### src/rtl/apb_pkg.sv
// Shared APB definitions used by the requester and the 16-entry register slave.
package apb_pkg;

  localparam int APB_ADDR_W = 32;
  localparam int APB_DATA_W = 8;
  localparam int APB_DEPTH  = 16;

  typedef enum logic [1:0] {
    IDLE   = 2'd0,
    SETUP  = 2'd1,
    ACCESS = 2'd2,
    RESP   = 2'd3
  } apb_m_state_e;

endpackage

### src/rtl/apb_m_chk.sv
// Protocol invariants for the APB requester, observed on its registered outputs.
module apb_m_chk (
  input logic pclk,
  input logic preset,
  input logic cmd_ready,
  input logic psel,
  input logic penable,
  input logic rsp_valid,
  input logic rsp_err,
  input logic rsp_timeout
);

  a_enable_needs_select: assert property (@(posedge pclk) disable iff (preset)
    penable |-> psel)
    else $error("apb_m_chk: penable without psel");

  a_idle_is_quiet: assert property (@(posedge pclk) disable iff (preset)
    cmd_ready |-> (!psel && !penable && !rsp_valid))
    else $error("apb_m_chk: bus or response active while accepting commands");

  a_rsp_excludes_bus: assert property (@(posedge pclk) disable iff (preset)
    rsp_valid |-> !psel)
    else $error("apb_m_chk: response presented while bus selected");

  a_timeout_is_error: assert property (@(posedge pclk) disable iff (preset)
    rsp_timeout |-> rsp_err)
    else $error("apb_m_chk: timeout without error flag");

endmodule

### src/rtl/apb_m.sv
// APB3 requester: one local command in, one single APB transfer, one response out.
module apb_m
  import apb_pkg::*;
#(
  parameter int ADDR_W  = APB_ADDR_W,
  parameter int DATA_W  = APB_DATA_W,
  parameter int TIMEOUT = 16
) (
  input  logic              pclk,
  input  logic              preset,
  input  logic              cmd_valid,
  output logic              cmd_ready,
  input  logic              cmd_write,
  input  logic [ADDR_W-1:0] cmd_addr,
  input  logic [DATA_W-1:0] cmd_wdata,
  output logic              rsp_valid,
  input  logic              rsp_ready,
  output logic [DATA_W-1:0] rsp_rdata,
  output logic              rsp_err,
  output logic              rsp_timeout,
  output logic [ADDR_W-1:0] paddr,
  output logic              psel,
  output logic              penable,
  output logic              pwrite,
  output logic [DATA_W-1:0] pwdata,
  input  logic [DATA_W-1:0] prdata,
  input  logic              pready,
  input  logic              pslverr
);

  localparam int CNT_W = $clog2(TIMEOUT + 1);
  localparam logic [CNT_W-1:0] CNT_LAST = CNT_W'(TIMEOUT - 1);

  apb_m_state_e      state_r, state_s;
  logic [CNT_W-1:0]  cnt_r, cnt_s;
  logic [ADDR_W-1:0] paddr_r, paddr_s;
  logic              psel_r, psel_s;
  logic              penable_r, penable_s;
  logic              pwrite_r, pwrite_s;
  logic [DATA_W-1:0] pwdata_r, pwdata_s;
  logic              rsp_valid_r, rsp_valid_s;
  logic [DATA_W-1:0] rsp_rdata_r, rsp_rdata_s;
  logic              rsp_err_r, rsp_err_s;
  logic              rsp_timeout_r, rsp_timeout_s;

  assign cmd_ready   = (state_r == IDLE);
  assign paddr       = paddr_r;
  assign psel        = psel_r;
  assign penable     = penable_r;
  assign pwrite      = pwrite_r;
  assign pwdata      = pwdata_r;
  assign rsp_valid   = rsp_valid_r;
  assign rsp_rdata   = rsp_rdata_r;
  assign rsp_err     = rsp_err_r;
  assign rsp_timeout = rsp_timeout_r;

  // Next-state and next-register decode; every register holds unless a state says otherwise.
  always_comb begin
    state_s       = state_r;
    cnt_s         = cnt_r;
    paddr_s       = paddr_r;
    psel_s        = psel_r;
    penable_s     = penable_r;
    pwrite_s      = pwrite_r;
    pwdata_s      = pwdata_r;
    rsp_valid_s   = rsp_valid_r;
    rsp_rdata_s   = rsp_rdata_r;
    rsp_err_s     = rsp_err_r;
    rsp_timeout_s = rsp_timeout_r;

    case (state_r)
      IDLE: begin
        if (cmd_valid) begin
          paddr_s  = cmd_addr;
          pwrite_s = cmd_write;
          pwdata_s = cmd_write ? cmd_wdata : {DATA_W{1'b0}};
          psel_s   = 1'b1;
          state_s  = SETUP;
        end else begin
          state_s = IDLE;
        end
      end

      SETUP: begin
        penable_s = 1'b1;
        cnt_s     = {CNT_W{1'b0}};
        state_s   = ACCESS;
      end

      ACCESS: begin
        // A completing pready wins over an expiring timeout in the same cycle.
        if (pready) begin
          rsp_rdata_s   = pwrite_r ? {DATA_W{1'b0}} : prdata;
          rsp_err_s     = pslverr;
          rsp_timeout_s = 1'b0;
          psel_s        = 1'b0;
          penable_s     = 1'b0;
          rsp_valid_s   = 1'b1;
          state_s       = RESP;
        end else if (cnt_r == CNT_LAST) begin
          rsp_rdata_s   = {DATA_W{1'b0}};
          rsp_err_s     = 1'b1;
          rsp_timeout_s = 1'b1;
          psel_s        = 1'b0;
          penable_s     = 1'b0;
          rsp_valid_s   = 1'b1;
          state_s       = RESP;
        end else begin
          cnt_s = cnt_r + CNT_W'(1);
        end
      end

      RESP: begin
        if (rsp_ready) begin
          rsp_valid_s = 1'b0;
          state_s     = IDLE;
        end else begin
          state_s = RESP;
        end
      end

      default: begin
        psel_s      = 1'b0;
        penable_s   = 1'b0;
        rsp_valid_s = 1'b0;
        state_s     = IDLE;
      end
    endcase
  end

  // State and registered-output update with synchronous reset.
  always_ff @(posedge pclk) begin
    if (preset) begin
      state_r       <= IDLE;
      cnt_r         <= {CNT_W{1'b0}};
      paddr_r       <= {ADDR_W{1'b0}};
      psel_r        <= 1'b0;
      penable_r     <= 1'b0;
      pwrite_r      <= 1'b0;
      pwdata_r      <= {DATA_W{1'b0}};
      rsp_valid_r   <= 1'b0;
      rsp_rdata_r   <= {DATA_W{1'b0}};
      rsp_err_r     <= 1'b0;
      rsp_timeout_r <= 1'b0;
    end else begin
      state_r       <= state_s;
      cnt_r         <= cnt_s;
      paddr_r       <= paddr_s;
      psel_r        <= psel_s;
      penable_r     <= penable_s;
      pwrite_r      <= pwrite_s;
      pwdata_r      <= pwdata_s;
      rsp_valid_r   <= rsp_valid_s;
      rsp_rdata_r   <= rsp_rdata_s;
      rsp_err_r     <= rsp_err_s;
      rsp_timeout_r <= rsp_timeout_s;
    end
  end

  apb_m_chk u_chk (
    .pclk        (pclk),
    .preset      (preset),
    .cmd_ready   (cmd_ready),
    .psel        (psel),
    .penable     (penable),
    .rsp_valid   (rsp_valid),
    .rsp_err     (rsp_err),
    .rsp_timeout (rsp_timeout)
  );

endmodule
### config.mk
export PLATFORM = ihp-sg13g2
export DESIGN_NAME = apb_m
export DESIGN_NICKNAME = d
export VERILOG_FILES = /design/src/rtl/apb_pkg.sv /design/src/rtl/apb_m_chk.sv /design/src/rtl/apb_m.sv
export SDC_FILE = /design/constraint.sdc
export NUM_CORES = 1
export LEC_CHECK = 0
export ABC_AREA = 0
export BUFFER_PORTS_ARGS = -buffer_cell sg13g2_buf_2
export CORE_MARGIN = 20
export CORE_UTILIZATION = 45
export DETAILED_ROUTE_END_ITERATION = 10
export GPL_ROUTABILITY_DRIVEN = 0
export GPL_TIMING_DRIVEN = 1
export HOLD_SLACK_MARGIN = 0.03
export PLACE_DENSITY = 0.78
export SLEW_MARGIN = 20
export SYNTH_ARGS = -nofsm -noshare
export SYNTH_HDL_FRONTEND = slang
export SYNTH_SLANG_ARGS = --single-unit
### constraint.sdc
create_clock -name pclk -period 0.8 [get_ports pclk]
set_input_delay 0.08 -clock pclk [delete_from_list [all_inputs] [get_ports pclk]]
set_output_delay 0.08 -clock pclk [all_outputs]
set_load 0.02 [all_outputs]
Yosys cells after proc, flatten, opt, wreduce, memory -nomap -nowiden

Cells that the tools add are included.

Flip-flop bits (word level): 61
Output and inout port bits: 55
Word-level logic and storage cells: 55

Muxes and demuxes: 23
$add $sub $neg: 1
Reduce and logical (&&, ||, !) cells: 11
Eq/ne operators: 9

Operators by type and width:

| cell                                          | count |
|---|---|
| two-way mux 8 bit                             | 4 |
| two-way mux 5 bit                             | 2 |
| one-hot mux 5 bit (2 select lines)            | 1 |
| two-way mux 1 bit                             | 9 |
| AND reduction 3 bit                           | 3 |
| != test 2 bit, second input constant          | 4 |
| one-hot mux 2 bit (4 select lines)            | 1 |
| nonzero test 2 bit                            | 4 |
| two-way mux 2 bit                             | 3 |
| one-hot mux 1 bit (2 select lines)            | 3 |
| AND reduction 2 bit                           | 3 |
| adder 5 x 1 -> 5 bit, second input constant   | 1 |
| == test 5 x 4 -> 1 bit, second input constant | 1 |
| == test 2 bit, second input constant          | 2 |
| != test 3 bit, second input constant          | 1 |
| == test 2 x 1 -> 1 bit, second input constant | 1 |
| logical NOT 2 bit                             | 1 |

Logic depth before layout (Yosys ltp)

Gate-level depths: netlist of run 1.

Depth after elaboration: 4
Gate-level depth with buffers: 6
Mapped depth without buffers: 4

Least setup slack after synthesis of run 1

Ideal clock, no wire load.

Path type: register -> register
Start: reg state_r[0]
End: reg pwdata_r[0] (netlist: pwdata[0])
Arrival time: 0.821 ns
Cell stages (with the launch flop): 7
Setup slack: -0.147 ns
Path buffers: 2
Path through: dfrbpq_1 > nor2_2 > and2_1 > buf_2 > buf_4 > nand3_1 > a21oi_1

Cells in the longest elaborated chain, start to end: 2

Ends and longest elaborated chain:

| element                              | RTL line     | source |
|---|---|---|
| start: declaration                   | apb_m.sv:34  | `apb_m_state_e state_r, state_s;` |
| start signal: assignment             | apb_m.sv:146 | `state_r <= state_s;` |
| logical NOT 2 bit                    | n/a          |  |
| net cmd_ready                        | apb_m.sv:12  | `output logic cmd_ready,` |
| AND reduction 2 bit (no source line) | n/a          |  |
| end signal: assignment               | apb_m.sv:140 | `pwdata_r <= {DATA_W{1'b0}};` |
| end signal: assignment               | apb_m.sv:152 | `pwdata_r <= pwdata_s;` |
| end: declaration                     | apb_m.sv:40  | `logic [DATA_W-1:0] pwdata_r, pwdata_s;` |

The timed path passes the listed nets, and every way through them passes these cells.
A chain may end at the register's enable or synchronous reset.

Worst setup path in the final report of run 1

Start: reg state_r[0]
End: reg paddr_r[24] (netlist: paddr[24])

Cells in the longest elaborated chain, start to end: 2

Ends and longest elaborated chain:

| element                              | RTL line     | source |
|---|---|---|
| logical NOT 2 bit                    | apb_m.sv:71  | `case (state_r)` |
| AND reduction 2 bit (no source line) | n/a          |  |
| end signal: assignment               | apb_m.sv:136 | `paddr_r <= {ADDR_W{1'b0}};` |
| end signal: assignment               | apb_m.sv:148 | `paddr_r <= paddr_s;` |
| end: declaration                     | apb_m.sv:36  | `logic [ADDR_W-1:0] paddr_r, paddr_s;` |

Every way passes these cells.

==> impl_metrics.json, run 1 <==
{
  "cts_buffers": 17,
  "taps": 0,
  "cp_common_cell": "buf_8",
  "grt_pass1_wl_um": 21100,
  "core-area_um2": 10200,
  "worstPathCellList": "buf_8 -> nor2_2 -> buf_1 -> nand2_2 -> buf_8 -> buf_16 -> nand2_1 -> a21oi_2",
  "comb_power_share": 0.162,
  "hold_viol": 0,
  "hold_slack_ps": 63.6,
  "status": "complete, but fails checks",
  "critical_path_class": "flop to flop",
  "drv_slew": 0,
  "power_frac_seq": 0.525,
  "core.rowCount": 26,
  "fp.dieH_um": 144,
  "arrival_ps": 1240,
  "grt-ovfl-total": 0,
  "ant_nets": 0,
  "period_share": 1.28,
  "worst_slew_pin_slew_ps": 222,
  "seq_area_frac_synth": 0.614,
  "fin_cells": 579,
  "utilization": 0.868,
  "worst_slack_ps": -228,
  "die_w_um": 144,
  "diodes": 0,
  "clock_latency_ps": 330,
  "ir_worst_vdd_mv": 15.7,
  "yosys_register_bits": 61,
  "route.detailed.drc": 0,
  "placed_cells": 482,
  "p_sw_frac": 0.200,
  "yosys_warnings": 1,
  "io_pins": 110,
  "start_util": 0.478,
  "cts_tree": "built",
  "final_cell_mix": "119 x buf_2, 61 x tiehi, 55 x dfrbpq_1",
  "layout.cells.most_common": "buf_2",
  "fmax_mhz": 973,
  "grt_pass1_vias": 2947,
  "syn-mean-instance-area_um2": 17.6,
  "p_int_w": 0.00675,
  "antenna_found_initial": 0,
  "clockRootBuffer": "buf_4",
  "nNetsFinal": 622,
  "max_slew_margin": 0.912,
  "drive_gt1_frac": 0.434,
  "first_pass_iters": 4,
  "fin_crit_ps": 1030,
  "path_buf_inv": 4,
  "clkTransAtPathRegs_ps": 30,
  "die_area_um2": 20700,
  "hold_path_class": "input port to flop",
  "synth_area_leaders": "dfrbpq_1 61%, nand2_1 12%, a21oi_1 9.9%",
  "detail_route.wirelength_um": 16200,
  "p_per_area_nw_per_um2": 954,
  "crit_path_end_kind": "flop",
  "top_usage_layer": "Metal2",
  "post-place-ws_ps": -142,
  "violations": "fanout limit, setup timing",
  "clock_skew_ps": 5.78,
  "use_metal3": 0.114,
  "drv_fanout": 1,
  "use_metal2": 0.272,
  "required_ps": 1010,
  "wl_per_cell_um": 28.1,
  "critical_path.top_delay_family": "buffers and inverters",
  "synth-main-ff-cell": "dfrbpq_1",
  "ys_types": 26,
  "slowest_delay_ps": 200,
  "num_vias": 3099,
  "synthCells": 276,
  "grt_max_degree": 17,
  "viasPerCell": 5.35,
  "setup_viol": 61,
  "htree_num_levels": 4,
  "clkSinkCount": 61,
  "crit_path_start_kind": "flop",
  "yosys.area.top_type": "dfrbpq_1",
  "cap_violations": 0,
  "metal4_usage": 0.00462,
  "synth_area_um2": 4870,
  "rsz0062_at_grt": "yes",
  "slowest_stage": "dfrbpq_2",
  "clkPwrFrac": 0.313,
  "place_hpwl_um": 9240,
  "cp_max_fo": 6,
  "syn2layout_area_growth_pct": 81.6,
  "drtIter0Drc": 284,
  "grt_usage": 0.0924,
  "numPortBuffers": 109,
  "switching_power_w": 0.00169,
  "yosysTopAreaCellShare": 0.614,
  "leakage_nw": 187,
  "clockBufferDepth": 2
}
## per-layer routing
| metal | wire (µm) | up-vias |
|---|---|---|
| Metal3 | 5280 | 181 |
| Metal4 | 1580 | 0 |
| Metal5 | 0 | - |
| Metal1 | - | 1508 |
| Metal2 | 9380 | 1410 |
## state kept, by name (all words and copies together) (netlist names), 2 cells and up
signal     cells
rsp_rdata      8
pwdata         8
paddr         32
state_r        2
cnt_r          5
## metrics by stage
| stage | TNS, ps | area [µm²] | power (W) |
|---|---|---|---|
| detailed placement | -5120 | 6730 | 0.00529 |
| finish | -10550 | 8840 | 0.00843 |
| global placement | -4000 | 6730 | 0.00527 |
| global route | -13780 | 8840 | 0.00866 |
| CTS | -5220 | 8430 | 0.00821 |
| floorplan | -3300 | 5460 | 0.00492 |
## final cells by class
type / count / area, µm²
Sequential cell: 61 / 3000
Fill cell: 289 / 1350
Clock buffer: 28 / 472
Inverter: 4 / 23.6
Tie cell: 61 / 443
Clock inverter: 3 / 16.3
Timing Repair Buffer: 229 / 2860
Multi-Input combinational cell: 193 / 2020
## final timing paths
| path | endpoint | slack [ps] | cells after the start | startpoint |
|---|---|---|---|---|
| max | paddr[24]$_SDFFE_PP0P_ | -230 | 8 | state_r[0]$_SDFFE_PP0P_ |
| min | rsp_timeout$_SDFFE_PP0P_ | 60 | 4 | preset |
| max reg2reg | paddr[24]$_SDFFE_PP0P_ | -230 | 8 | state_r[0]$_SDFFE_PP0P_ |
| min reg2reg | rsp_timeout$_SDFFE_PP0P_ | 300 | 2 | rsp_timeout$_SDFFE_PP0P_ |
## power groups by stage
stage | Clock, W | Sequential, W | Combinational [W]
after CTS | 0.00264 | 0.00442 | 0.00116
final | 0.00264 | 0.00443 | 0.00136
after detailed placement | 0 | 0.00445 | 0.000834
after global placement | 0 | 0.00445 | 0.000822
after floorplan | 0 | 0.00454 | 0.000384
after global routing | 0.00277 | 0.00444 | 0.00144
## synth_stat cells (2+ instances only)
master	number
nand2_1	79
inv_1	4
a21oi_1	53
nor4_1	2
nor2_1	7
nand2b_1	3
dfrbpq_1	61
a21o_1	9
nor3_1	4
and2_1	14
buf_1	10
nor2b_1	2
nand3b_1	2
buf_2	5
nand3_1	10
## kinds of logic (layout without fill, tap and decap cells)
logic type / Yosys count / after routing / share of synthesized area
other: 1 / 61 / 0.00149
AO/OA/AOI/OAI: 65 / 65 / 0.130
buffers and inverters: 21 / 264 / 0.0410
flip-flops: 61 / 61 / 0.614
AND/OR/NAND/NOR: 127 / 127 / 0.210
multiplexers: 1 / 1 / 0.00373
## worst register-to-register path: stages (launching register included)
cell	delay (ps)
dfrbpq_2	200
buf_8	80
nor2_2	90
buf_1	120
nand2_2	80
buf_8	120
buf_16	80
nand2_1	60
a21oi_2	70
## repair_timing
action	in CTS	in global routing
endpoints found under the setup margin	62	62
setup buffers	7	8
resized for setup	47	62
endpoints found under the hold margin	53	0
hold buffers	52	0
pin swaps	30	33
Note: power is estimated with default switching activity, not from simulation.
==> run 2, diff against run 1 <==
Settings changed: SETUP_SLACK_MARGIN set to 0.3.
==> impl_metrics.json, run 2 <==
{
  "synthCells": 276,
  "synth-main-ff-cell": "dfrbpq_1",
  "cts_buffers": 17,
  "syn-mean-instance-area_um2": 17.6,
  "flow.stopped_at": "global routing (5_1_grt)",
  "error_line": "[ERROR DPL-0038] Utilization greater than 100%, impossible to legalize",
  "clockRootBuffer": "buf_4",
  "grt_max_degree": 17,
  "yosysTopAreaCellShare": 0.614,
  "fp.dieH_um": 144,
  "start_util": 0.478,
  "clockBufferDepth": 2,
  "die_w_um": 144,
  "status": "stopped before the end",
  "yosys_warnings": 1,
  "yosys_register_bits": 61,
  "yosys-top-cells-count": "79 x nand2_1, 61 x dfrbpq_1, 53 x a21oi_1",
  "core.rowCount": 26,
  "synth.most_common_cell": "nand2_1",
  "worst-ep-kind": "sequential cell input",
  "worst_endpoint": "cnt_r[0]$_SDFFE_PP0P_/D",
  "seq_area_frac_synth": 0.614,
  "io_pins": 110,
  "ys_types": 26,
  "synth_area_um2": 4870,
  "synth_area_leaders": "dfrbpq_1 61%, nand2_1 12%, a21oi_1 9.9%",
  "numPortBuffers": 109,
  "placed_cells": 476,
  "place_hpwl_um": 9680,
  "htree_num_levels": 4,
  "yosys.area.top_type": "dfrbpq_1",
  "post-place-ws_ps": -121,
  "clkSinkCount": 61
}
-- run 2: what timing repair did --
action / CTS
hold buffers: 51
pin swaps: 50
endpoints found under the hold margin: 52
setup buffers: 44
resized for setup: 189
gates cloned: 0
endpoints found under the setup margin: 116
-- run 2: through the flow --
step	util	area (µm²)	hold slack [ps]	TNS [ps]
floorplan	-	5470	183	-3310
global placement	0.655	6680	251	-2030
detailed placement	0.655	6680	255	-4200
CTS	0.955	9730	21.2	-4310
-- run 2: cell families after synthesis --
group / synth area share
other cells: 0.00149
flops: 0.614
buf+inv: 0.0410
compound gates: 0.130
simple gates: 0.210
mux: 0.00373
==> run 3, diff against run 2 <==
Settings changed: CORE_UTILIZATION 45 to 40, HOLD_SLACK_MARGIN 0.03 to unset, PLACE_DENSITY 0.78 to unset, PLACE_DENSITY_LB_ADDON set to 0.15, SETUP_SLACK_MARGIN 0.3 to unset.
Clock period 0.8 ns to 1.04 ns, I/O delays scaled along.
==> impl_metrics.json, run 3 (synthesized netlist as in run 1, its figures left out) <==
{
  "cts_tree": "built",
  "clock_latency_ps": 320,
  "clockBufferDepth": 2,
  "grt_usage": 0.0733,
  "numPortBuffers": 109,
  "hold_path_class": "input port to flop",
  "hold_viol": 0,
  "final_cell_mix": "114 x buf_2, 79 x nand2_1, 61 x tiehi",
  "fp.dieH_um": 150,
  "violations": "fanout limit",
  "grt-ovfl-total": 0,
  "fin_tns_setup_ps": 0,
  "cts_buffers": 17,
  "clkSinkCount": 61,
  "status": "complete, but fails checks",
  "critPathCapture": "cnt_r[3]$_SDFFE_PP0P_",
  "grt_pass1_vias": 2790,
  "fin_crit_ps": 959,
  "leakage_nw": 301,
  "period_share": 0.922,
  "r2r-start": "state_r[0]$_SDFFE_PP0P_",
  "rrSetupSlack_ps": 80,
  "clkTransAtPathRegs_ps": 30,
  "crit_path_end_kind": "flop",
  "wl_per_cell_um": 22.0,
  "detail_route.wirelength_um": 11600,
  "r2r_end": "cnt_r[3]$_SDFFE_PP0P_",
  "critical_path_class": "flop to flop",
  "core-area_um2": 11600,
  "layout.cells.most_common": "buf_2",
  "drtIter0Drc": 77,
  "worst_slew_pin_slew_ps": 264,
  "cp_max_fo": 8,
  "rsz0062_at_grt": "no",
  "die_w_um": 150,
  "arrival_ps": 1170,
  "syn2layout_area_growth_pct": 57.1,
  "grt_max_degree": 17,
  "clockRootBuffer": "buf_4",
  "diodes": 0,
  "taps": 0,
  "p_per_area_nw_per_um2": 771,
  "fmax_mhz": 1040,
  "grt_pass1_wl_um": 17900,
  "route.detailed.drc": 0,
  "htree_num_levels": 4,
  "drive_gt1_frac": 0.273,
  "utilization": 0.658,
  "drv_fanout": 1,
  "start_util": 0.419,
  "setup_viol": 0,
  "drv_slew": 0,
  "die_area_um2": 22600,
  "ff2ff_path_depth": 4,
  "required_ps": 1250,
  "io_pins": 110,
  "viasPerCell": 4.76,
  "largest_reg_flops": 32,
  "nNetsFinal": 582,
  "crit_path_start_kind": "flop",
  "first_pass_iters": 4,
  "ant_nets": 0,
  "total_power_w": 0.00590,
  "num_vias": 2513,
  "critPathLaunch": "state_r[0]$_SDFFE_PP0P_",
  "place_hpwl_um": 8600,
  "max_slew_margin": 0.895,
  "n_fill_cell": 615,
  "ir_worst_vdd_mv": 6.69,
  "core.rowCount": 28,
  "cap_violations": 0,
  "antenna_found_initial": 0,
  "clock_skew_ps": 4.27
}
[run 3: repair_timing]
action,CTS,global route
gates resized for setup,0,5
setup buffers,0,1
setup endpoints to repair,0,31
hold buffers,51,0
hold endpoints to repair,49,0
[run 3: per-layer routing]
layer	track usage	wire length [µm]
Metal2	0.194	6820
Metal5	0	0
Metal4	0	128
Metal3	0.109	4640
[run 3: through the flow]
step                      hold slack [ps]  cells  setup WS (ps)  instance area, µm²
final                                32.4    528           81.4                7650
after global routing                 17.1    528           8.51                7650
after CTS                            23.6    527           11.0                7610
after global placement                273    456           65.8                6370
after floorplan                       210    336           92.6                5310
after detailed placement              277    456           26.5                6370
[run 3: worst min path at each step]
| stage | slack (ps) | cells past startpoint | endpoint | start |
|---|---|---|---|---|
| 6_report | 30 | 3 | state_r[1]$_SDFFE_PP0P_ | rsp_ready |
| 4_1_cts | 20 | 3 | state_r[1]$_SDFFE_PP0P_ | rsp_ready |
| 5_1_grt | 20 | 3 | state_r[1]$_SDFFE_PP0P_ | rsp_ready |
| 3_3_place_gp | 270 | 3 | paddr[21]$_SDFFE_PP0P_ | cmd_addr[21] |
| 2_1_floorplan | 210 | 2 | paddr[0]$_SDFFE_PP0P_ | cmd_addr[0] |
| 3_5_place_dp | 280 | 3 | paddr[21]$_SDFFE_PP0P_ | cmd_addr[21] |
[run 3: area by class of cell]
type                    count  area [µm²]  area share
inverters                   4        21.8     0.00285
tie cells                  61         443      0.0579
clock buffers              17         392      0.0512
multi-input cells         193        1680       0.219
clock inverters             3        16.3     0.00213
repair buffers            189        2110       0.276
flip-flops and latches     61        2990       0.391
[run 3: power breakdown]
group,internal [W],switching [W],total [W]
Combinational,0.000342,0.000350,0.000692
Clock,0.00116,0.000641,0.00180
Sequential,0.00335,0.0000489,0.00340
[run 3: worst max-delay path, stage by stage, from the launching register on]
cell and delay [ps]:
dfrbpq_1 200, buf_4 110, nor4_1 260, a221oi_1 130, a21o_1 140
==> run 4, diff against run 3 <==
Settings changed: CAP_MARGIN set to 30, PLACE_DENSITY set to 0.67, PLACE_DENSITY_LB_ADDON 0.15 to unset.
==> impl_metrics.json, run 4 (synthesized netlist as in run 1, its figures left out) <==
{
  "first_pass_iters": 4,
  "grt_usage": 0.0771,
  "clockBufferDepth": 2,
  "worst_slack_ps": 60.7,
  "grt-ovfl-total": 0,
  "cts_buffers": 17,
  "hold_path_class": "input port to flop",
  "r2r-start": "state_r[0]$_SDFFE_PP0P_",
  "detail_route.wirelength_um": 12200,
  "p_per_area_nw_per_um2": 767,
  "grt_max_degree": 17,
  "clock_skew_ps": 1.73,
  "viasPerCell": 4.92,
  "rrSetupSlack_ps": 60,
  "crit_path_end_kind": "flop",
  "clockRootBuffer": "buf_4",
  "crit_path_start_kind": "flop",
  "die_w_um": 150,
  "required_ps": 1250,
  "critical_path_class": "flop to flop",
  "status": "complete, but fails checks",
  "route.detailed.drc": 0,
  "critPathCapture": "cnt_r[2]$_SDFFE_PP0P_",
  "start_util": 0.419,
  "ff2ff_path_depth": 5,
  "nNetsFinal": 587,
  "cts_tree": "built",
  "worst_slew_pin_slew_ps": 187,
  "min_path_cells": 3,
  "drv_slew": 0,
  "arrival_ps": 1190,
  "htree_num_levels": 4,
  "die_area_um2": 22600,
  "critPathLaunch": "state_r[0]$_SDFFE_PP0P_",
  "setup_viol": 0,
  "rsz0062_at_grt": "no",
  "fp.dieH_um": 150,
  "drv_fanout": 1,
  "final_cell_mix": "113 x buf_2, 78 x nand2_1, 61 x tiehi",
  "drtIter0Drc": 156,
  "cap_violations": 0,
  "io_pins": 110,
  "fin_tns_setup_ps": 0,
  "largest_reg_flops": 32,
  "leakage_nw": 302,
  "taps": 0,
  "clkTransAtPathRegs_ps": 30,
  "numPortBuffers": 109,
  "clock_latency_ps": 330,
  "ant_nets": 0,
  "drive_gt1_frac": 0.278,
  "layout.cells.most_common": "buf_2",
  "antenna_found_initial": 0,
  "period_share": 0.942,
  "grt_pass1_wl_um": 18800,
  "num_vias": 2624,
  "r2r_end": "cnt_r[2]$_SDFFE_PP0P_",
  "grt_pass1_vias": 2789,
  "max_slew_margin": 0.925,
  "violations": "fanout limit",
  "post-place-ws_ps": 7.70,
  "syn2layout_area_growth_pct": 59.3,
  "hold_viol": 0,
  "ir_worst_vdd_mv": 7.43,
  "core.rowCount": 28,
  "cp_max_fo": 6,
  "clkSinkCount": 61,
  "diodes": 0,
  "core-area_um2": 11600,
  "fin_crit_ps": 979,
  "wl_per_cell_um": 22.8,
  "fmax_mhz": 1020,
  "place_hpwl_um": 8770
}
run 4: changes by cell type in the layout (fill, tap and decap cells not counted), sizes merged:
cell	delta
buf	+6
dlygate4sd3	-1
run 4: per-stage QoR:
stage | std cells | hold slack (ps) | utilization | cell area, µm² | total power (W)
after floorplan | 336 | 210 | - | 5310 | 0.00373
after global placement | 459 | 271 | 0.556 | 6460 | 0.00401
after detailed placement | 459 | 274 | 0.556 | 6460 | 0.00402
after CTS | 529 | 2.56 | 0.661 | 7690 | 0.00597
after global routing | 533 | 4.33 | 0.667 | 7760 | 0.00616
final | 533 | 11.9 | 0.667 | 7760 | 0.00595
run 4: where the power goes:
group	total, W	internal (W)	switching (W)
clock	0.00182	0.00116	0.000652
combinational	0.000731	0.000368	0.000364
sequential	0.00340	0.00335	0.0000491
run 4: how the worst min path moves through the flow:
stage                                      from                        end  slack, ps
after global placement    cnt_r[4]$_SDFFE_PP0P_      cnt_r[4]$_SDFFE_PP0P_        270
after detailed placement  cnt_r[4]$_SDFFE_PP0P_      cnt_r[4]$_SDFFE_PP0P_        270
after CTS                             prdata[2]  rsp_rdata[2]$_SDFFE_PP0P_          3
after floorplan                     cmd_addr[0]      paddr[0]$_SDFFE_PP0P_        210
after global routing                  prdata[2]  rsp_rdata[2]$_SDFFE_PP0P_          4
final                                 prdata[2]  rsp_rdata[2]$_SDFFE_PP0P_         10
run 4: final cells by class:
cell class                 instances  area (µm²)
fill                             567        3880
sequential                        61        2990
timing repair buffer             194        2200
multi-input combinational        193        1690
tie                               61         443
clock buffer                      17         392
inverter                           4        21.8
clock inverter                     3        16.3
run 4: metal layers:
metal	global-route usage	vias up	wire (µm)
Metal1	-	1419	-
Metal2	0.220	1155	7280
Metal3	0.101	50	4480
Metal4	0.00166	0	411
Metal5	0	-	0
run 4: repair_timing:
item,4_1_cts,5_1_grt
hold endpoints to repair,48,0
gates resized for setup,1,4
pin swaps,0,3
endpoints found under the setup margin,2,34
setup buffers,0,4
hold buffers,50,0
run 4: critical path: stages (launching register included):
cell,delay [ps]
dfrbpq_1,200
buf_1,130
nor2b_2,150
nand3_1,150
mux2_1,160
and2_1,80
